Note: the PDK is modified. The flow below ran on ASAP7 with modified .lib files, in which the cells' delays, pin capacitances and power were randomly rescaled. The results are therefore not those of the original ASAP7. The other PDK files (.lef, .gds, wire RC) are unchanged.

<file path="src/rtl/reg_write_arbiter.sv">
// Round-robin arbiter granting NREQ requesters write access to one shared register.
// Each transaction runs IDLE -> GRANT -> WRITE, and every output comes from a register.
module reg_write_arbiter #(
    parameter int NREQ  = 4,
    parameter int WIDTH = 8
) (
    input  logic                  clk,
    input  logic                  rst,
    input  logic [NREQ-1:0]       req,
    input  logic [NREQ*WIDTH-1:0] data_in,
    output logic [NREQ-1:0]       gnt,
    output logic [NREQ-1:0]       ack,
    output logic                  reg_ena,
    output logic [WIDTH-1:0]      reg_data,
    output logic                  busy,
    output logic [7:0]            wr_count
);
    localparam int PW = (NREQ > 1) ? $clog2(NREQ) : 1;

    typedef enum logic [1:0] {IDLE, GRANT, WRITE} state_t;

    state_t           state_q, state_d;
    logic [PW-1:0]    ptr_q, ptr_d;
    logic [PW-1:0]    win_q, win_d;
    logic [WIDTH-1:0] hold_q, hold_d;
    logic [WIDTH-1:0] reg_data_q, reg_data_d;
    logic [NREQ-1:0]  gnt_q, gnt_d;
    logic [NREQ-1:0]  ack_q, ack_d;
    logic             reg_ena_q, reg_ena_d;
    logic             busy_q, busy_d;
    logic [7:0]       cnt_q, cnt_d;

    logic             pick_vld;
    logic [PW-1:0]    pick_idx;

    // Scan from the far end back to ptr, so the last hit is the first in search order.
    always_comb begin : rr_search
        int idx;
        idx      = 0;
        pick_vld = 1'b0;
        pick_idx = '0;
        for (int k = NREQ - 1; k >= 0; k--) begin
            idx = (int'(ptr_q) + k) % NREQ;
            if (req[PW'(idx)]) begin
                pick_vld = 1'b1;
                pick_idx = PW'(idx);
            end
        end
    end

    always_comb begin
        state_d    = state_q;
        ptr_d      = ptr_q;
        win_d      = win_q;
        hold_d     = hold_q;
        reg_data_d = reg_data_q;
        gnt_d      = gnt_q;
        ack_d      = '0;
        reg_ena_d  = 1'b0;
        cnt_d      = cnt_q;
        case (state_q)
            IDLE: begin
                if (pick_vld) begin
                    state_d = GRANT;
                    win_d   = pick_idx;
                    gnt_d   = NREQ'(1) << pick_idx;
                    hold_d  = data_in[pick_idx*WIDTH +: WIDTH];
                end
            end
            GRANT: begin
                // A requester that drops out before the write forfeits its turn, ptr untouched.
                if (req[win_q]) begin
                    state_d    = WRITE;
                    reg_ena_d  = 1'b1;
                    reg_data_d = hold_q;
                    ack_d      = gnt_q;
                end else begin
                    state_d = IDLE;
                    gnt_d   = '0;
                end
            end
            WRITE: begin
                state_d = IDLE;
                gnt_d   = '0;
                ptr_d   = PW'((int'(win_q) + 1) % NREQ);
                cnt_d   = cnt_q + 8'd1;
            end
            default: begin
                state_d = IDLE;
                gnt_d   = '0;
            end
        endcase
        busy_d = (state_d != IDLE);
    end

    always_ff @(posedge clk) begin
        if (!rst) begin
            state_q    <= IDLE;
            ptr_q      <= '0;
            win_q      <= '0;
            hold_q     <= '0;
            reg_data_q <= '0;
            gnt_q      <= '0;
            ack_q      <= '0;
            reg_ena_q  <= 1'b0;
            busy_q     <= 1'b0;
            cnt_q      <= '0;
        end else begin
            state_q    <= state_d;
            ptr_q      <= ptr_d;
            win_q      <= win_d;
            hold_q     <= hold_d;
            reg_data_q <= reg_data_d;
            gnt_q      <= gnt_d;
            ack_q      <= ack_d;
            reg_ena_q  <= reg_ena_d;
            busy_q     <= busy_d;
            cnt_q      <= cnt_d;
        end
    end

    assign gnt      = gnt_q;
    assign ack      = ack_q;
    assign reg_ena  = reg_ena_q;
    assign reg_data = reg_data_q;
    assign busy     = busy_q;
    assign wr_count = cnt_q;

endmodule

</file>
<file path="config.mk">
export PLATFORM = asap7
export DESIGN_NAME = reg_write_arbiter
export DESIGN_NICKNAME = d
export VERILOG_FILES = /design/src/rtl/reg_write_arbiter.sv
export SDC_FILE = /design/constraint.sdc
export NUM_CORES = 1
export LEC_CHECK = 0
export ABC_AREA = 0
export BC_NLDM_LIB_FILES = /design/modified/asap7sc7p5t_AO_RVT_FF_nldm_211120.lib /design/modified/asap7sc7p5t_INVBUF_RVT_FF_nldm_220122.lib /design/modified/asap7sc7p5t_OA_RVT_FF_nldm_211120.lib /design/modified/asap7sc7p5t_SIMPLE_RVT_FF_nldm_211120.lib /design/modified/asap7sc7p5t_SEQ_RVT_FF_nldm_220123.lib
export BUFFER_PORTS_ARGS = -buffer_cell BUFx3_ASAP7_75t_R
export CAP_MARGIN = 20
export CORE_MARGIN = 3
export CORE_UTILIZATION = 54
export CORNER = BC
export DETAILED_ROUTE_END_ITERATION = 6
export PLACE_DENSITY = 0.79
export SETUP_SLACK_MARGIN = 50.0
export SKIP_CTS_REPAIR_TIMING = 1
export SLEW_MARGIN = 20
export SYNTH_ARGS = -nofsm -noshare
export SYNTH_HDL_FRONTEND = slang
export SYNTH_SLANG_ARGS = --single-unit
</file>
<file path="constraint.sdc">
# times in ps, capacitances in fF
create_clock -name clk -period 305 [get_ports clk]
set_input_delay 30.5 -clock clk [delete_from_list [all_inputs] [get_ports clk]]
set_output_delay 30.5 -clock clk [all_outputs]
set_load 1 [all_outputs]
</file>
<file path="asap7_excerpts/config.mk">
# Some lines of asap7/config.mk
# A value set with ?= is a default, which the design's own settings replace.
export DONT_USE_CELLS          = *x1p*_ASAP7* *xp*_ASAP7*
export DONT_USE_CELLS          += SDF* ICG*
export IO_PLACER_H             ?= M4
export IO_PLACER_V             ?= M5
export PLACE_DENSITY ?= 0.60
export MIN_ROUTING_LAYER       ?= M2
export MIN_CLK_ROUTING_LAYER   ?= M4
export MAX_ROUTING_LAYER       ?= M7
</file>
<file path="asap7_excerpts/tech.lef">
# Some lines of asap7/lef/asap7_tech_1x_201209.lef
LAYER M2
  TYPE ROUTING ;
  DIRECTION HORIZONTAL ;
  WIDTH 0.018 ;
  PITCH 0.045 0.036 ;
END M2
LAYER M3
  TYPE ROUTING ;
  DIRECTION VERTICAL ;
  PITCH 0.036 ;
  WIDTH 0.018 ;
END M3
LAYER M4
  TYPE ROUTING ;
  DIRECTION HORIZONTAL ;
  PITCH 0.048 ;
  WIDTH 0.024 ;
END M4
LAYER M5
  TYPE ROUTING ;
  DIRECTION VERTICAL ;
  PITCH 0.048 ;
  WIDTH 0.024 ;
END M5
LAYER M6
  TYPE ROUTING ;
  DIRECTION HORIZONTAL ;
  PITCH 0.064 ;
  WIDTH 0.032 ;
END M6
LAYER M7
  TYPE ROUTING ;
  DIRECTION VERTICAL ;
  PITCH 0.064 ;
  WIDTH 0.032 ;
  TYPE ROUTING ;
  DIRECTION VERTICAL ;
END M7
# Some lines of asap7/lef/asap7sc7p5t_28_R_1x_220121a.lef
SITE asap7sc7p5t
  CLASS CORE ;
  SIZE 0.054 BY 0.270 ;
END asap7sc7p5t
</file>
<file path="asap7_excerpts/setRC.tcl">
# Some lines of asap7/setRC.tcl
# kohm/um and fF/um, for estimates until the routed wires are extracted.
set_layer_rc -layer M2 -resistance 4.62311E-02 -capacitance 1.84542E-01
set_layer_rc -layer M3 -resistance 3.63251E-02 -capacitance 1.53955E-01
set_layer_rc -layer M4 -resistance 2.03083E-02 -capacitance 1.89434E-01
set_layer_rc -layer M5 -resistance 1.93005E-02 -capacitance 1.71593E-01
set_layer_rc -layer M6 -resistance 1.18619E-02 -capacitance 1.76146E-01
set_layer_rc -layer M7 -resistance 1.25311E-02 -capacitance 1.47030E-01
set_wire_rc -signal -resistance 3.23151E-02 -capacitance 1.73323E-01
set_wire_rc -clock -resistance 5.13971E-02 -capacitance 1.44549E-01
</file>
<file path="asap7_excerpts/modified/cells.lib">
/* modified .lib: these are not the original PDK's values */
/* An excerpt, not the whole library; the values are the modified ones that the flow read. It holds,
   for a selection of cell families, the type with the most instances after synthesis of the first
   run. It also covers part of the worst setup path after layout of the first run. Delay tables are
   given for some arcs of that path, cut to the rows and columns near its slews and loads. Of an
   arc's conditions, only those that set its delay on the path are kept. Further tables are
   examples, with their first few index points only. Units and nominal conditions, the same in each
   file, are given once. Everything else is left out. */
/* /design/modified/asap7sc7p5t_AO_RVT_FF_nldm_211120.lib (modified) */
library (asap7sc7p5t_AO_RVT_FF_nldm_211120) {
  delay_model : table_lookup;
  capacitive_load_unit (1,ff);
  leakage_power_unit : "1pW";
  time_unit : "1ps";
  voltage_unit : "1V";
  nom_voltage : 0.77;
  lu_table_template (delay_template_7x7_x1) {
    variable_1 : input_net_transition;
    variable_2 : total_output_net_capacitance;
  }
  cell (AO21x1_ASAP7_75t_R) {
    area : 0.08748;
    leakage_power () {
      value : 52.4897;
    }
    pin (Y) {
      direction : output;
      function : "(A1 * A2) + (B)";
    }
    pin (A1) {
      direction : input;
      capacitance : 0.427806;
      rise_capacitance : 0.427806;
      fall_capacitance : 0.422002;
    }
    pin (A2) {
      direction : input;
      capacitance : 0.437579;
      rise_capacitance : 0.437579;
      fall_capacitance : 0.437461;
    }
    pin (B) {
      direction : input;
      capacitance : 0.437779;
      rise_capacitance : 0.432504;
      fall_capacitance : 0.437779;
    }
  }
  cell (AOI211x1_ASAP7_75t_R) {
    area : 0.17496;
    pin (Y) {
      direction : output;
      function : "(!A1 * !B * !C) + (!A2 * !B * !C)";
      timing () {
        related_pin : "C";
        timing_sense : negative_unate;
        timing_type : combinational;
        when : "(!A1 * A2 * !B)";
        cell_rise (delay_template_7x7_x1) {
          index_1 ("5, 10, 20");
          index_2 ("1.44, 2.88, 5.76");
          values ( \
            "15.8279, 23.479, 38.5376", \
            "17.656, 25.3365, 40.4594", \
            "21.6416, 29.3111, 44.3713" \
          );
        }
      }
    }
    pin (A1) {
      direction : input;
      capacitance : 0.631881;
      rise_capacitance : 0.625899;
      fall_capacitance : 0.631881;
    }
    pin (A2) {
      direction : input;
      capacitance : 0.68793;
      rise_capacitance : 0.677019;
      fall_capacitance : 0.68793;
    }
    pin (B) {
      direction : input;
      capacitance : 0.6728;
      rise_capacitance : 0.661546;
      fall_capacitance : 0.6728;
    }
    pin (C) {
      direction : input;
      capacitance : 0.731179;
      rise_capacitance : 0.731179;
      fall_capacitance : 0.730041;
    }
  }
}
/* /design/modified/asap7sc7p5t_INVBUF_RVT_FF_nldm_220122.lib (modified) */
library (asap7sc7p5t_INVBUF_RVT_FF_nldm_211120) {
  lu_table_template (delay_template_7x7_x1) {
    variable_1 : input_net_transition;
    variable_2 : total_output_net_capacitance;
  }
  cell (BUFx2_ASAP7_75t_R) {
    area : 0.0729;
    leakage_power () {
      value : 84.3692;
    }
    pin (Y) {
      direction : output;
      function : "A";
    }
    pin (A) {
      direction : input;
      capacitance : 0.565501;
      rise_capacitance : 0.565501;
      fall_capacitance : 0.565172;
    }
  }
  cell (BUFx6f_ASAP7_75t_R) {
    area : 0.1458;
    pin (Y) {
      direction : output;
      function : "A";
      timing () {
        related_pin : "A";
        timing_sense : positive_unate;
        timing_type : combinational;
        cell_rise (delay_template_7x7_x1) {
          index_1 ("20, 40, 80");
          index_2 ("5.76, 11.52");
          values ( \
            "30.6002, 35.8645", \
            "36.9382, 42.3344", \
            "45.2336, 50.81" \
          );
        }
      }
    }
    pin (A) {
      direction : input;
      capacitance : 1.3065;
      rise_capacitance : 1.3065;
      fall_capacitance : 1.30303;
    }
  }
  cell (INVx1_ASAP7_75t_R) {
    area : 0.04374;
    leakage_power () {
      value : 22.5052;
    }
    pin (Y) {
      direction : output;
      function : "!A";
      timing () {
        related_pin : "A";
        timing_sense : negative_unate;
        timing_type : combinational;
        cell_rise (delay_template_7x7_x1) {
          index_1 ("5, 10");
          index_2 ("0.72, 1.44, 2.88");
          values ( \
            "7.97949, 11.0136, 16.9548", \
            "10.2503, 13.5972, 19.5117" \
          );
        }
      }
    }
    pin (A) {
      direction : input;
      capacitance : 0.683716;
      rise_capacitance : 0.683678;
      fall_capacitance : 0.683716;
    }
  }
}
/* /design/modified/asap7sc7p5t_OA_RVT_FF_nldm_211120.lib (modified) */
library (asap7sc7p5t_OA_RVT_FF_nldm_211120) {
  lu_table_template (delay_template_7x7_x1) {
    variable_1 : input_net_transition;
    variable_2 : total_output_net_capacitance;
  }
  power_lut_template (power_template_7x7_x1) {
    variable_1 : input_transition_time;
    variable_2 : total_output_net_capacitance;
  }
  cell (OA211x2_ASAP7_75t_R) {
    area : 0.11664;
    leakage_power () {
      value : 83.5012;
    }
    pin (Y) {
      direction : output;
      function : "(A1 * B * C) + (A2 * B * C)";
      timing () {
        related_pin : "B";
        timing_sense : positive_unate;
        timing_type : combinational;
        when : "(A1 * A2 * C)";
        cell_fall (delay_template_7x7_x1) {
          index_1 ("10, 20");
          index_2 ("1.44, 2.88");
          values ( \
            "40.1887, 44.4445", \
            "44.8177, 49.0796" \
          );
        }
      }
      internal_power () {
        related_pin : "C";
        when : "(!A1 * A2 * B)";
        rise_power (power_template_7x7_x1) {
          index_1 ("5, 10, 20");
          index_2 ("1.44, 2.88");
          values ( \
            "0.343457, 0.352435", \
            "0.340272, 0.348947", \
            "0.336318, 0.343647" \
          );
        }
      }
    }
    pin (A1) {
      direction : input;
      capacitance : 0.443756;
      rise_capacitance : 0.440044;
      fall_capacitance : 0.443756;
    }
    pin (A2) {
      direction : input;
      capacitance : 0.467744;
      rise_capacitance : 0.467455;
      fall_capacitance : 0.467744;
    }
    pin (B) {
      direction : input;
      capacitance : 0.358354;
      rise_capacitance : 0.358354;
      fall_capacitance : 0.352839;
    }
    pin (C) {
      direction : input;
      capacitance : 0.366754;
      rise_capacitance : 0.366754;
      fall_capacitance : 0.360096;
    }
  }
  cell (OA21x2_ASAP7_75t_R) {
    area : 0.10206;
    pin (Y) {
      direction : output;
      function : "(A1 * B) + (A2 * B)";
      timing () {
        related_pin : "A1";
        timing_sense : positive_unate;
        timing_type : combinational;
        cell_rise (delay_template_7x7_x1) {
          index_1 ("20, 40");
          index_2 ("1.44, 2.88, 5.76");
          values ( \
            "29.7208, 33.4615, 39.9159", \
            "35.853, 39.6874, 46.2188" \
          );
        }
      }
    }
    pin (A1) {
      direction : input;
      capacitance : 0.507053;
      rise_capacitance : 0.500298;
      fall_capacitance : 0.507053;
    }
    pin (A2) {
      direction : input;
      capacitance : 0.531762;
      rise_capacitance : 0.531762;
      fall_capacitance : 0.531705;
    }
    pin (B) {
      direction : input;
      capacitance : 0.521783;
      rise_capacitance : 0.521783;
      fall_capacitance : 0.515987;
    }
  }
}
/* /design/modified/asap7sc7p5t_SIMPLE_RVT_FF_nldm_211120.lib (modified) */
library (asap7sc7p5t_SIMPLE_RVT_FF_nldm_250407) {
  lu_table_template (delay_template_7x7) {
    variable_1 : input_net_transition;
    variable_2 : total_output_net_capacitance;
  }
  power_lut_template (power_template_7x7) {
    variable_1 : input_transition_time;
    variable_2 : total_output_net_capacitance;
  }
  cell (AND3x1_ASAP7_75t_R) {
    area : 0.08748;
    cell_leakage_power : 39.979;
    leakage_power () {
      value : 39.979;
    }
    pin (Y) {
      direction : output;
      function : "(A * B * C)";
      timing () {
        related_pin : "A";
        timing_sense : positive_unate;
        timing_type : combinational;
        cell_rise (delay_template_7x7) {
          index_1 ("5, 10, 20");
          index_2 ("0.72, 1.44, 2.88");
          values ( \
            "22.7688, 26.4694, 32.7882", \
            "24.584, 28.264, 34.573", \
            "28.1822, 31.8814, 38.2104" \
          );
        }
      }
      internal_power () {
        related_pin : "C";
        rise_power (power_template_7x7) {
          index_1 ("5, 10, 20");
          index_2 ("0.72, 1.44");
          values ( \
            "0.394716, 0.405435", \
            "0.383077, 0.393681", \
            "0.372279, 0.379215" \
          );
        }
      }
    }
    pin (A) {
      direction : input;
      capacitance : 0.56839;
      rise_capacitance : 0.567607;
      fall_capacitance : 0.56839;
    }
    pin (B) {
      direction : input;
      capacitance : 0.532829;
      rise_capacitance : 0.532829;
      fall_capacitance : 0.52311;
    }
    pin (C) {
      direction : input;
      capacitance : 0.561513;
      rise_capacitance : 0.561513;
      fall_capacitance : 0.551126;
    }
  }
  cell (NAND2x1_ASAP7_75t_R) {
    area : 0.08748;
    cell_leakage_power : 62.7996;
    leakage_power () {
      value : 62.7996;
    }
    pin (Y) {
      direction : output;
      function : "(!A) + (!B)";
      timing () {
        related_pin : "B";
        timing_sense : negative_unate;
        timing_type : combinational;
        cell_fall (delay_template_7x7) {
          index_1 ("10, 20, 40, 80");
          index_2 ("0.72, 1.44");
          values ( \
            "10.8756, 14.082", \
            "13.1713, 17.4277", \
            "15.7742, 21.4863", \
            "18.3617, 25.7411" \
          );
        }
      }
    }
    pin (A) {
      direction : input;
      capacitance : 0.787655;
      rise_capacitance : 0.787655;
      fall_capacitance : 0.763076;
    }
    pin (B) {
      direction : input;
      capacitance : 0.788801;
      rise_capacitance : 0.787626;
      fall_capacitance : 0.788801;
    }
  }
  cell (NOR2x1_ASAP7_75t_R) {
    area : 0.08748;
    cell_leakage_power : 20.6428;
    leakage_power () {
      value : 20.6428;
    }
    pin (Y) {
      direction : output;
      function : "(!A * !B)";
      timing () {
        related_pin : "A";
        timing_sense : negative_unate;
        timing_type : combinational;
        cell_rise (delay_template_7x7) {
          index_1 ("5, 10");
          index_2 ("0.72, 1.44");
          values ( \
            "9.26698, 11.8471", \
            "10.9315, 13.594" \
          );
        }
      }
    }
    pin (A) {
      direction : input;
      capacitance : 1.00228;
      rise_capacitance : 0.96853;
      fall_capacitance : 1.00228;
    }
    pin (B) {
      direction : input;
      capacitance : 1.01585;
      rise_capacitance : 1.01585;
      fall_capacitance : 1.01405;
    }
  }
  cell (OR3x1_ASAP7_75t_R) {
    area : 0.08748;
    cell_leakage_power : 62.6138;
    leakage_power () {
      value : 62.6138;
    }
    pin (Y) {
      direction : output;
      function : "(A) + (B) + (C)";
      timing () {
        related_pin : "A";
        timing_sense : positive_unate;
        timing_type : combinational;
        cell_rise (delay_template_7x7) {
          index_1 ("5, 10, 20");
          index_2 ("0.72, 1.44");
          values ( \
            "14.8784, 17.9785", \
            "16.9744, 20.0783", \
            "19.8373, 22.9859" \
          );
        }
      }
    }
    pin (A) {
      direction : input;
      capacitance : 0.653695;
      rise_capacitance : 0.653695;
      fall_capacitance : 0.652467;
    }
    pin (B) {
      direction : input;
      capacitance : 0.613187;
      rise_capacitance : 0.60146;
      fall_capacitance : 0.613187;
    }
    pin (C) {
      direction : input;
      capacitance : 0.646268;
      rise_capacitance : 0.633163;
      fall_capacitance : 0.646268;
    }
  }
  cell (XNOR2x2_ASAP7_75t_R) {
    area : 0.16038;
    cell_leakage_power : 123.492;
    leakage_power () {
      value : 123.492;
    }
    pin (Y) {
      direction : output;
      function : "(A * B) + (!A * !B)";
      timing () {
        related_pin : "A";
        timing_sense : non_unate;
        timing_type : combinational;
        cell_rise (delay_template_7x7) {
          index_1 ("5, 10, 20");
          index_2 ("1.44, 2.88");
          values ( \
            "34.4206, 38.1845", \
            "36.3386, 40.1114", \
            "39.6954, 43.4634" \
          );
        }
      }
    }
    pin (A) {
      direction : input;
      capacitance : 1.03895;
      rise_capacitance : 1.0328;
      fall_capacitance : 1.03895;
    }
    pin (B) {
      direction : input;
      capacitance : 0.973766;
      rise_capacitance : 0.973766;
      fall_capacitance : 0.881488;
    }
  }
}
/* /design/modified/asap7sc7p5t_SEQ_RVT_FF_nldm_220123.lib (modified) */
library (asap7sc7p5t_SEQ_RVT_FF_nldm_220123) {
  lu_table_template (delay_template_7x7) {
    variable_1 : input_net_transition;
    variable_2 : total_output_net_capacitance;
  }
  power_lut_template (passive_power_template_7x1) {
    variable_1 : input_transition_time;
  }
  cell (DFFHQNx1_ASAP7_75t_R) {
    area : 0.2916;
    leakage_power () {
      value : 99.4607;
    }
    pin (QN) {
      direction : output;
      function : "IQN";
    }
    pin (CLK) {
      direction : input;
      capacitance : 0.381067;
      rise_capacitance : 0.377738;
      fall_capacitance : 0.381067;
      internal_power () {
        when : "(!D * !QN)";
        fall_power (passive_power_template_7x1) {
          index_1 ("5, 10, 20");
          values ( \
            "0.759136, 0.753008, 0.747554" \
          );
        }
      }
    }
    pin (D) {
      direction : input;
      capacitance : 0.453585;
      rise_capacitance : 0.453585;
      fall_capacitance : 0.452057;
    }
    ff (IQN,IQNN) {
      clocked_on : "CLK";
      next_state : "!D";
    }
  }
  cell (DFFHQNx2_ASAP7_75t_R) {
    area : 0.30618;
    pin (QN) {
      direction : output;
      function : "IQN";
      timing () {
        related_pin : "CLK";
        timing_sense : non_unate;
        timing_type : rising_edge;
        cell_rise (delay_template_7x7) {
          index_1 ("40, 80");
          index_2 ("2.88, 5.76, 11.52");
          values ( \
            "66.995, 75.0371, 88.0112", \
            "73.3297, 81.3765, 94.3492" \
          );
        }
      }
    }
    pin (CLK) {
      direction : input;
      capacitance : 0.38103;
      rise_capacitance : 0.377713;
      fall_capacitance : 0.38103;
    }
    pin (D) {
      direction : input;
      capacitance : 0.453734;
      rise_capacitance : 0.453734;
      fall_capacitance : 0.452185;
    }
    ff (IQN,IQNN) {
      clocked_on : "CLK";
      next_state : "!D";
    }
  }
}
</file>
# results with the modified .lib
The excerpt's cells in the synthesized netlist of the first run
{"cell_type": "INVx1", "count": 42, "area_um2": 1.837}
{"cell_type": "DFFHQNx1", "count": 40, "area_um2": 11.664}
{"cell_type": "OA211x2", "count": 30, "area_um2": 3.499}
{"cell_type": "AND3x1", "count": 22, "area_um2": 1.925}
{"cell_type": "AO21x1", "count": 22, "area_um2": 1.925}
{"cell_type": "NAND2x1", "count": 18, "area_um2": 1.575}
{"cell_type": "BUFx2", "count": 17, "area_um2": 1.239}
{"cell_type": "OA21x2", "count": 9, "area_um2": 0.919}
{"cell_type": "BUFx6f", "count": 5, "area_um2": 0.729}
{"cell_type": "OR3x1", "count": 5, "area_um2": 0.437}
{"cell_type": "NOR2x1", "count": 3, "area_um2": 0.262}
{"cell_type": "XNOR2x2", "count": 2, "area_um2": 0.321}
{"cell_type": "AOI211x1", "count": 1, "area_um2": 0.175}
{"cell_type": "types not in the excerpt (17)", "count": 42, "area_um2": 5.103}
{"cell_type": "total", "count": 258, "area_um2": 31.609}

Cell delays on the worst setup path of the routed design of the first run
Extracted parasitics: loads include the wires, and delays are computed at the effective capacitance, not at the whole load.
{"block": "layout_launch", "path_type": "register to register", "launch_clk_at_ps": 71.1}
{"cell_type": "DFFHQNx2", "pins": "CLK to QN", "edges": "rise to rise", "input_wire_delay_ps": 0.0, "in_slew_ps": 41.8, "fanout": 6, "load_cap_fF": 4.90, "cell_delay_ps": 72.8}
{"cell_type": "NAND2x1", "pins": "B to Y", "edges": "rise to fall", "input_wire_delay_ps": 0.3, "in_slew_ps": 35.7, "fanout": 1, "load_cap_fF": 0.39, "cell_delay_ps": 12.7}
{"cell_type": "OA211x2", "pins": "B to Y", "edges": "fall to fall", "input_wire_delay_ps": 0.0, "in_slew_ps": 17.2, "fanout": 1, "load_cap_fF": 0.89, "cell_delay_ps": 41.9}
{"cell_type": "AOI211x1", "pins": "C to Y", "edges": "fall to rise", "input_wire_delay_ps": 0.1, "in_slew_ps": 14.3, "fanout": 2, "load_cap_fF": 2.48, "cell_delay_ps": 24.8}
{"cell_type": "BUFx6f", "pins": "A to Y", "edges": "rise to rise", "input_wire_delay_ps": 0.2, "in_slew_ps": 41.3, "fanout": 14, "load_cap_fF": 10.44, "cell_delay_ps": 41.0}
{"cell_type": "OA21x2", "pins": "A1 to Y", "edges": "rise to rise", "input_wire_delay_ps": 0.5, "in_slew_ps": 27.7, "fanout": 1, "load_cap_fF": 0.63, "cell_delay_ps": 29.9}
{"cell_type": "OA21x2", "pins": "A2 to Y", "edges": "rise to rise", "input_wire_delay_ps": 0.0, "in_slew_ps": 10.0, "fanout": 1, "load_cap_fF": 0.50, "cell_delay_ps": 22.1}
{"block": "layout_path_end", "t_arrival_ps": 317.6, "required_time_ps": 363.0, "path_slack_ps": 45.3}

# results with the modified .lib
==> flow_summary.yaml, run 1 <==
synth:
  yosys.area_share.simple_pct: 18.1
  syn_area_per_cell_um2: 0.123
  synth_warnings: 1
  syn-num-nets: 296
  synth_comb_area_leader: "compound AO/OA/AOI/OAI gates"
  async_flop_share_pct: 0
  synthTopCellsByArea: "DFFHQNx1 37%, OA211x2 11%, AND3x1 6.1%"
  synth_fa_ha_area_share_pct: 0
  ys_seq_area_share_pct: 36.9
  ys.flop_type: "DFFHQNx1"
  yosys.area.top_type: "DFFHQNx1"
  synth_area_um2: 31.6
  synth_top_area_share_pct: 36.9
  synth_compound_area_share_pct: 26.6
  synth_xor_area_share_pct: 1.52
  ys_ff_latch: 40
  synthCells: 258
  synthDistinctLibCells: 30
timing:
  setup_viol: 0
  hold_viol_final: 0
  worst_clock_skew_ps: 6.71
  hold_ws_ps: 3.78
  slew_viol_final: 0
  tns_ps: 0
  slew_headroom_pct: 73.3
  min_period_ps: 260
  setup_slack_ps: 45.3
  finalCritPeriodShare_pct: 85.1
  worstMarginPinSlew_ps: 85.5
  rsz0062_at_grt: "true"
  timing.fmax_ghz: 3.85
worst_hold_path:
  whs_endpoint: "hold_q[0]"
  hold_class: "input port to register"
  min_from: "data_in[0]"
  min_path_cells: 3
global_routing:
  grt_max_degree: 28
  overflow: 0
  grt_use_total_pct: 4.20
  grt_first_pass_wirelength_um: 979
  grt_pass1_vias: 1984
power_and_ir_drop:
  p_int_mw: 0.350
  p_sw_share_pct: 25.0
  powerDensity_nw_per_um2: 12100
  p_comb_share_pct: 29.2
  ir_worst_vdd_uv: 3010
  clockPowerShare_pct: 19.0
  p_leak_nw: 19.4
  p_seq_share_pct: 51.8
  p_sw_mw: 0.117
floorplan:
  die_h_um: 13.7
  io_pins: 64
  core_area_um2: 55.5
  initial_core_util_pct: 56.9
  die_w_um: 13.7
  die_area_um2: 186
  core.rowCount: 27
layout:
  final_common_cell: "BUFx3"
  area_growth_pct: 22.1
  seqCellArea_um2: 11.7
  final_cell_mix: "72 x BUFx3, 40 x INVx1, 39 x DFFHQNx1"
  fill_cells: 302
  drive_gt1_share_pct: 48.1
  multi_input_comb_area_um2: 15.1
  final_nets: 359
  num_antenna_cells: 0
routing:
  m4_length_um: 153
  drc: 0
  wire_per_inst_um: 1.86
  wirelength_m2_um: 241
  wl_m3_um: 270
  num_vias: 2398
  ant_nets: 0
  first_pass_iters: 4
  wl_um: 698
  drtIter0Drc: 153
  viasPerCell: 6.38
setup_path:
  crit_top_cell: "OA21x2"
  cp_num_buf_inv: 1
  reg2reg_from: "win_q[1]"
  reg2reg_to: "gnt[1]"
  reg2reg_setup_slack_ps: 45
  path_cells: "NAND2x1 > OA211x2 > AOI211x1 > BUFx6f > OA21x2 > OA21x2"
  cpMaxStageDelayCell: "DFFHQNx2"
  critPathKind: "register to register"
  startpoint_type: "register"
  r2r_cells: 6
  cp.depth: 6
  crit_fanout: 14
  startpoint: "win_q[1]"
  crit_family: "compound AO/OA/AOI/OAI gates"
  cp_data_arrival_time_ps: 318
  cp-end-kind: "register"
  worstPathRequired_ps: 363
  max_stage_delay_ps: 73
place:
  hpwl_um: 529
  pre_cts_slack_ps: 35.1
  io_buffers: 63
  place.gp.congestion: 0.522
clocking:
  h-tree-depth: 2
  clk_pin_slew_ps: 42
  numCtsBuffers: 5
  clk_latency_ps: 72
  clock-sinks: 40
  cts.path.max_buffers: 2
  cts_tree: "done"
  clockRootBuffer: "BUFx2"
run:
  max_cap_viol_count: 0
run_status:
  outcome: "finished clean"
cells in the mapped netlist (2+ instances only):
cell      count
DFFHQNx1     40
OA21x2        9
BUFx2        17
AO21x1       22
OR3x1         5
OA211x2      30
INVx1        42
NAND2x1      18
AND2x2        5
BUFx3         9
NOR2x1        3
OAI21x1       4
OR2x2         2
XNOR2x2       2
AND3x1       22
BUFx4f        2
AO221x1       9
BUFx6f        5
state kept, by name, summed over array words and instances (netlist names):
name,count
gnt,4
ptr_q,2
reg_data,8
reg_ena,1
win_q,2
hold_q,8
ack,4
state_q,2
wr_count,8
busy,1
through the flow:
step	std cells	cell area [um^2]	util (%)	power [mW]
detailed placement	344	35.7	64.3	0.371
global placement	344	35.7	64.3	0.370
finish	376	38.6	69.6	0.466
global route	376	38.6	69.6	0.482
CTS	352	36.3	65.4	0.453
floorplan	258	31.8	-	0.363
tightest hold or removal path, stage by stage:
cell and delay [ps]:
BUFx3 17, AO21x1 19, AO221x1 25
cell type report:
class | instances | share of cell area [%]
multi-input cells | 143 | 39.0
flip-flops and latches | 40 | 30.2
repair buffers | 88 | 20.1
inverters | 43 | 4.98
well taps | 54 | 4.08
clock buffers | 6 | 1.25
clock inverters | 2 | 0.340
cells by family after synthesis:
family                    after synthesis
DFF                                    40
AOI/OAI and AO/OA                      76
xor gates and xnor gates                3
and+or+nand+nor                        61
buffers and inverters                  78
routing by layer:
metal / share of wire [%] / GRT usage (%)
M2: 35 / 8.01
M3: 39 / 6.25
M4: 22 / 5.13
M5: 4.6 / 1.74
M6: 0 / 0
M7: 0 / 0
power by group through the flow:
stage / sequential, mW / combinational, mW / clock [mW]
2_1_floorplan: 0.248 / 0.115 / 0
3_3_place_gp: 0.249 / 0.121 / 0
3_5_place_dp: 0.249 / 0.122 / 0
4_1_cts: 0.241 / 0.122 / 0.0901
5_1_grt: 0.243 / 0.143 / 0.0960
6_report: 0.241 / 0.136 / 0.0888
worst max-delay path by stage:
stage	slack [ps]	to
after global placement	38	gnt[0]
after CTS	34	hold_q[6]
after detailed placement	35	hold_q[6]
after global routing	38	gnt[1]
after floorplan	20	reg_data[7]
final	45	gnt[1]
Note: power is estimated with default switching activity, not from simulation.
==> run 2: changes to the inputs <==
--- a/config.mk
+++ b/config.mk
@@ -9,11 +9,13 @@
 export BC_NLDM_LIB_FILES = /design/modified/asap7sc7p5t_AO_RVT_FF_nldm_211120.lib /design/modified/asap7sc7p5t_INVBUF_RVT_FF_nldm_220122.lib /design/modified/asap7sc7p5t_OA_RVT_FF_nldm_211120.lib /design/modified/asap7sc7p5t_SIMPLE_RVT_FF_nldm_211120.lib /design/modified/asap7sc7p5t_SEQ_RVT_FF_nldm_220123.lib
 export BUFFER_PORTS_ARGS = -buffer_cell BUFx3_ASAP7_75t_R
 export CAP_MARGIN = 20
+export CELL_PAD_IN_SITES_DETAIL_PLACEMENT = 0
+export CELL_PAD_IN_SITES_GLOBAL_PLACEMENT = 1
 export CORE_MARGIN = 3
-export CORE_UTILIZATION = 54
+export CORE_UTILIZATION = 41
 export CORNER = BC
 export DETAILED_ROUTE_END_ITERATION = 6
-export PLACE_DENSITY = 0.79
+export PLACE_DENSITY = 0.78
 export SETUP_SLACK_MARGIN = 50.0
 export SKIP_CTS_REPAIR_TIMING = 1
 export SLEW_MARGIN = 20
# results with the modified .lib
==> flow_summary.yaml, run 2 (synthesis gave the netlist of run 1 again) <==
layout:
  seqCellArea_um2: 11.7
  num_antenna_cells: 0
  final_nets: 354
  drive_gt1_share_pct: 47.9
  final_cell_mix: "70 x BUFx3, 40 x INVx1, 38 x DFFHQNx1"
  final_common_cell: "BUFx3"
  multi_input_comb_area_um2: 15.2
  fin_area_um2: 38.4
  area_growth_pct: 21.6
  fill_cells: 406
global_routing:
  grt_first_pass_wirelength_um: 988
  grt_use_total_pct: 3.59
  grt_max_degree: 28
  grt_pass1_vias: 1886
  overflow: 0
worst_hold_path:
  hold_class: "input port to register"
  min_from: "data_in[5]"
  min_path_cells: 3
  whs_endpoint: "hold_q[5]"
setup_path:
  crit_fanout: 14
  cp_num_buf_inv: 1
  max_stage_delay_ps: 72
  startpoint_type: "register"
  reg2reg_to: "gnt[2]"
  cpMaxStageDelayCell: "DFFHQNx2"
  reg2reg_from: "win_q[1]"
  critPathKind: "register to register"
  reg2reg_setup_slack_ps: 43
  cp_data_arrival_time_ps: 320
  crit_top_cell: "OA21x2"
  path_cells: "NAND2x1 > OA211x2 > AOI211x1 > BUFx6f > OA21x2 > OA21x2"
  r2r_cells: 6
  worstPathRequired_ps: 363
  cp-end-kind: "register"
  crit_family: "compound AO/OA/AOI/OAI gates"
timing:
  timing.fmax_ghz: 3.81
  slew_viol_final: 0
  worst_clock_skew_ps: 5.98
  setup_viol: 0
  tns_ps: 0
  slew_headroom_pct: 77.6
  min_period_ps: 262
  hold_viol_final: 0
  finalCritPeriodShare_pct: 86.0
  rsz0062_at_grt: "true"
  worstMarginPinSlew_ps: 71.8
routing:
  viasPerCell: 6.09
  wl_um: 736
  wire_per_inst_um: 1.94
  first_pass_iters: 4
  ant_nets: 0
  drtIter0Drc: 41
  num_vias: 2310
  drc: 0
clocking:
  clk_latency_ps: 71
  clockRootBuffer: "BUFx2"
  h-tree-depth: 2
  numCtsBuffers: 5
  cts_tree: "done"
  cts.path.max_buffers: 2
  clk_pin_slew_ps: 42
  clock-sinks: 40
power_and_ir_drop:
  ir_worst_vdd_uv: 2320
  totalPowerFinal_mw: 0.464
  powerDensity_nw_per_um2: 12100
  p_leak_nw: 19.1
floorplan:
  core.rowCount: 31
  io_pins: 64
  die_area_um2: 218
  core_area_um2: 73.2
  initial_core_util_pct: 43.2
  die_h_um: 14.8
  die_w_um: 14.8
place:
  hpwl_um: 553
  place.gp.congestion: 0.511
  dpl-instance-area_um2: 35.9
  io_buffers: 63
run_status:
  outcome: "finished clean"
run:
  max_cap_viol_count: 0
==> run 2: cell types whose count changed in the layout (fill, tap and decap cells not counted), sizes merged <==
cell	before	now
BUF	94	88
OA211	30	31
==> run 2: cell type report <==
cell class / count / area share (%)
multi-input cells: 144 / 39.5
repair buffers: 82 / 18.8
clock buffers: 6 / 1.25
flip-flops and latches: 40 / 30.4
inverters: 43 / 5.01
clock inverters: 2 / 0.341
well taps: 62 / 4.70
==> run 2: worst max-delay path by stage <==
stage / startpoint / to / slack [ps] / depth (start not counted)
after floorplan: win_q[1] / reg_data[7] / 20 / 8
after global placement: req[2] / hold_q[7] / 36 / 5
after detailed placement: ptr_q[0] / hold_q[7] / 33 / 4
after CTS: ptr_q[0] / hold_q[7] / 25 / 4
after global routing: win_q[1] / gnt[1] / 32 / 6
final: win_q[1] / gnt[2] / 43 / 6
==> run 2: tightest hold or removal path, cell delays in order <==
cell	delay, ps
BUFx3	17
AO21x1	20
AO221x1	25
==> run 2: report_power, final <==
group	internal [mW]	leakage, nW	switching [mW]
registers	0.232	4.36	0.00978
logic	0.0819	14.4	0.0516
clock network	0.0337	0.352	0.0547
total	0.348	19.1	0.116
==> run 2: metal layers <==
metal / GRT usage (%) / up-vias / wire [um]
M7: 0 / - / 0
M6: 0 / 0 / 0
M5: 1.47 / 2 / 42
M4: 4.20 / 24 / 145
M3: 4.74 / 131 / 269
M2: 7.71 / 1173 / 279
M1: - / 980 / -
==> run 2: metrics by stage <==
step	setup slack [ps]	std cells	hold WS, ps	util, %
after floorplan	20.0	258	36.9	-
after global placement	35.6	351	63.4	49.0
after detailed placement	32.9	351	63.5	49.0
after CTS	25.4	359	-11.3	49.8
after global routing	31.9	379	0.434	52.5
final	42.8	379	4.69	52.5
==> run 3: changes to the inputs <==
--- a/config.mk
+++ b/config.mk
@@ -16,6 +16,7 @@
 export CORNER = BC
 export DETAILED_ROUTE_END_ITERATION = 6
 export PLACE_DENSITY = 0.78
+export RECOVER_POWER = 100
 export SETUP_SLACK_MARGIN = 50.0
 export SKIP_CTS_REPAIR_TIMING = 1
 export SLEW_MARGIN = 20
# results with the modified .lib
==> flow_summary.yaml, run 3 (synthesis gave the netlist of run 1 again) <==
clocking:
  clock-sinks: 40
  clk_pin_slew_ps: 42
  clk_latency_ps: 71
  numCtsBuffers: 5
  clockRootBuffer: "BUFx2"
  cts.path.max_buffers: 2
  cts_tree: "done"
  h-tree-depth: 2
routing:
  drc: 0
  wire_per_inst_um: 1.94
  first_pass_iters: 4
  ant_nets: 0
  drtIter0Drc: 42
  num_vias: 2305
  viasPerCell: 6.08
  wl_um: 736
power_and_ir_drop:
  p_leak_nw: 18.1
  powerDensity_nw_per_um2: 12100
  ir_worst_vdd_uv: 2290
run:
  max_cap_viol_count: 0
timing:
  hold_viol_final: 0
  worstMarginPinSlew_ps: 121
  rsz0062_at_grt: "true"
  setup_viol: 0
  slew_viol_final: 0
  tns_ps: 0
  finalCritPeriodShare_pct: 88.9
  slew_headroom_pct: 62.1
  min_period_ps: 271
  timing.fmax_ghz: 3.69
  worst_clock_skew_ps: 5.82
  hold_ws_ps: 4.45
place:
  io_buffers: 63
  place.gp.congestion: 0.511
  hpwl_um: 553
  dpl-instance-area_um2: 35.9
global_routing:
  grt_use_total_pct: 3.59
  grt_pass1_vias: 1886
  overflow: 0
  grt_first_pass_wirelength_um: 988
  grt_max_degree: 28
layout:
  drive_gt1_share_pct: 46.7
  fin_area_um2: 38.0
  area_growth_pct: 20.2
  num_antenna_cells: 0
  final_cell_mix: "42 x INVx1, 42 x BUFx2, 42 x BUFx3"
  final_nets: 354
  fill_cells: 409
setup_path:
  cp-end-kind: "register"
  critPathKind: "register to register"
  cp_data_arrival_time_ps: 328
  worstPathRequired_ps: 362
  crit_fanout: 13
  startpoint_type: "register"
floorplan:
  initial_core_util_pct: 43.2
  core_area_um2: 73.2
  die_h_um: 14.8
  die_area_um2: 218
  core.rowCount: 31
  io_pins: 64
  die_w_um: 14.8
run_status:
  outcome: "finished clean"
worst_hold_path:
  hold_class: "input port to register"
run 3: report_power, final:
part / internal (mW) / leakage (nW) / switching, mW
clock: 0.0337 / 0.352 / 0.0546
combinational: 0.0788 / 13.4 / 0.0513
sequential: 0.232 / 4.34 / 0.00957
run 3: area by class of cell:
| cell class | instances | area (um^2) | share of cell area [%] |
|---|---|---|---|
| Sequential cell | 40 | 11.7 | 30.7 |
| Multi-Input combinational cell | 144 | 15.2 | 40.0 |
| Timing Repair Buffer | 82 | 6.81 | 17.9 |
| Inverter | 43 | 1.90 | 4.99 |
| Tap cell | 62 | 1.81 | 4.76 |
| Clock buffer | 6 | 0.481 | 1.27 |
| Clock inverter | 2 | 0.131 | 0.345 |
run 3: path summary, 6_finish.rpt:
kind         startpoint     endpoint  slack, ps  cells past startpoint
min          data_in[5]    hold_q[5]          4                      3
max reg2reg    win_q[1]  reg_data[0]         34                      5
min reg2reg      gnt[0]       ack[0]         64                      2
max            win_q[1]  reg_data[0]         34                      5
run 3: metrics by stage:
step	std cells	setup WS (ps)	utilization [%]	power, mW
2_1_floorplan	258	20.0	-	0.363
3_3_place_gp	351	35.6	49.0	0.370
3_5_place_dp	351	32.9	49.0	0.371
4_1_cts	359	25.4	49.8	0.454
5_1_grt	379	20.9	51.9	0.477
6_report	379	33.8	51.9	0.460
run 3: per-layer routing:
layer  GRT usage [%]  share of wire, %  wire length (um)
M5              1.47               5.8                43
M3              4.74                36               268
M7                 0                 0                 0
M2              7.71                39               284
M6                 0                 0                 0
M4              4.20                19               140
run 3: worst max-delay path, stage by stage (launching register included):
cell,delay [ps]
DFFHQNx1,73
NAND2x1,14
OA211x2,43
AOI211x1,26
BUFx2,58
OA211x2,42
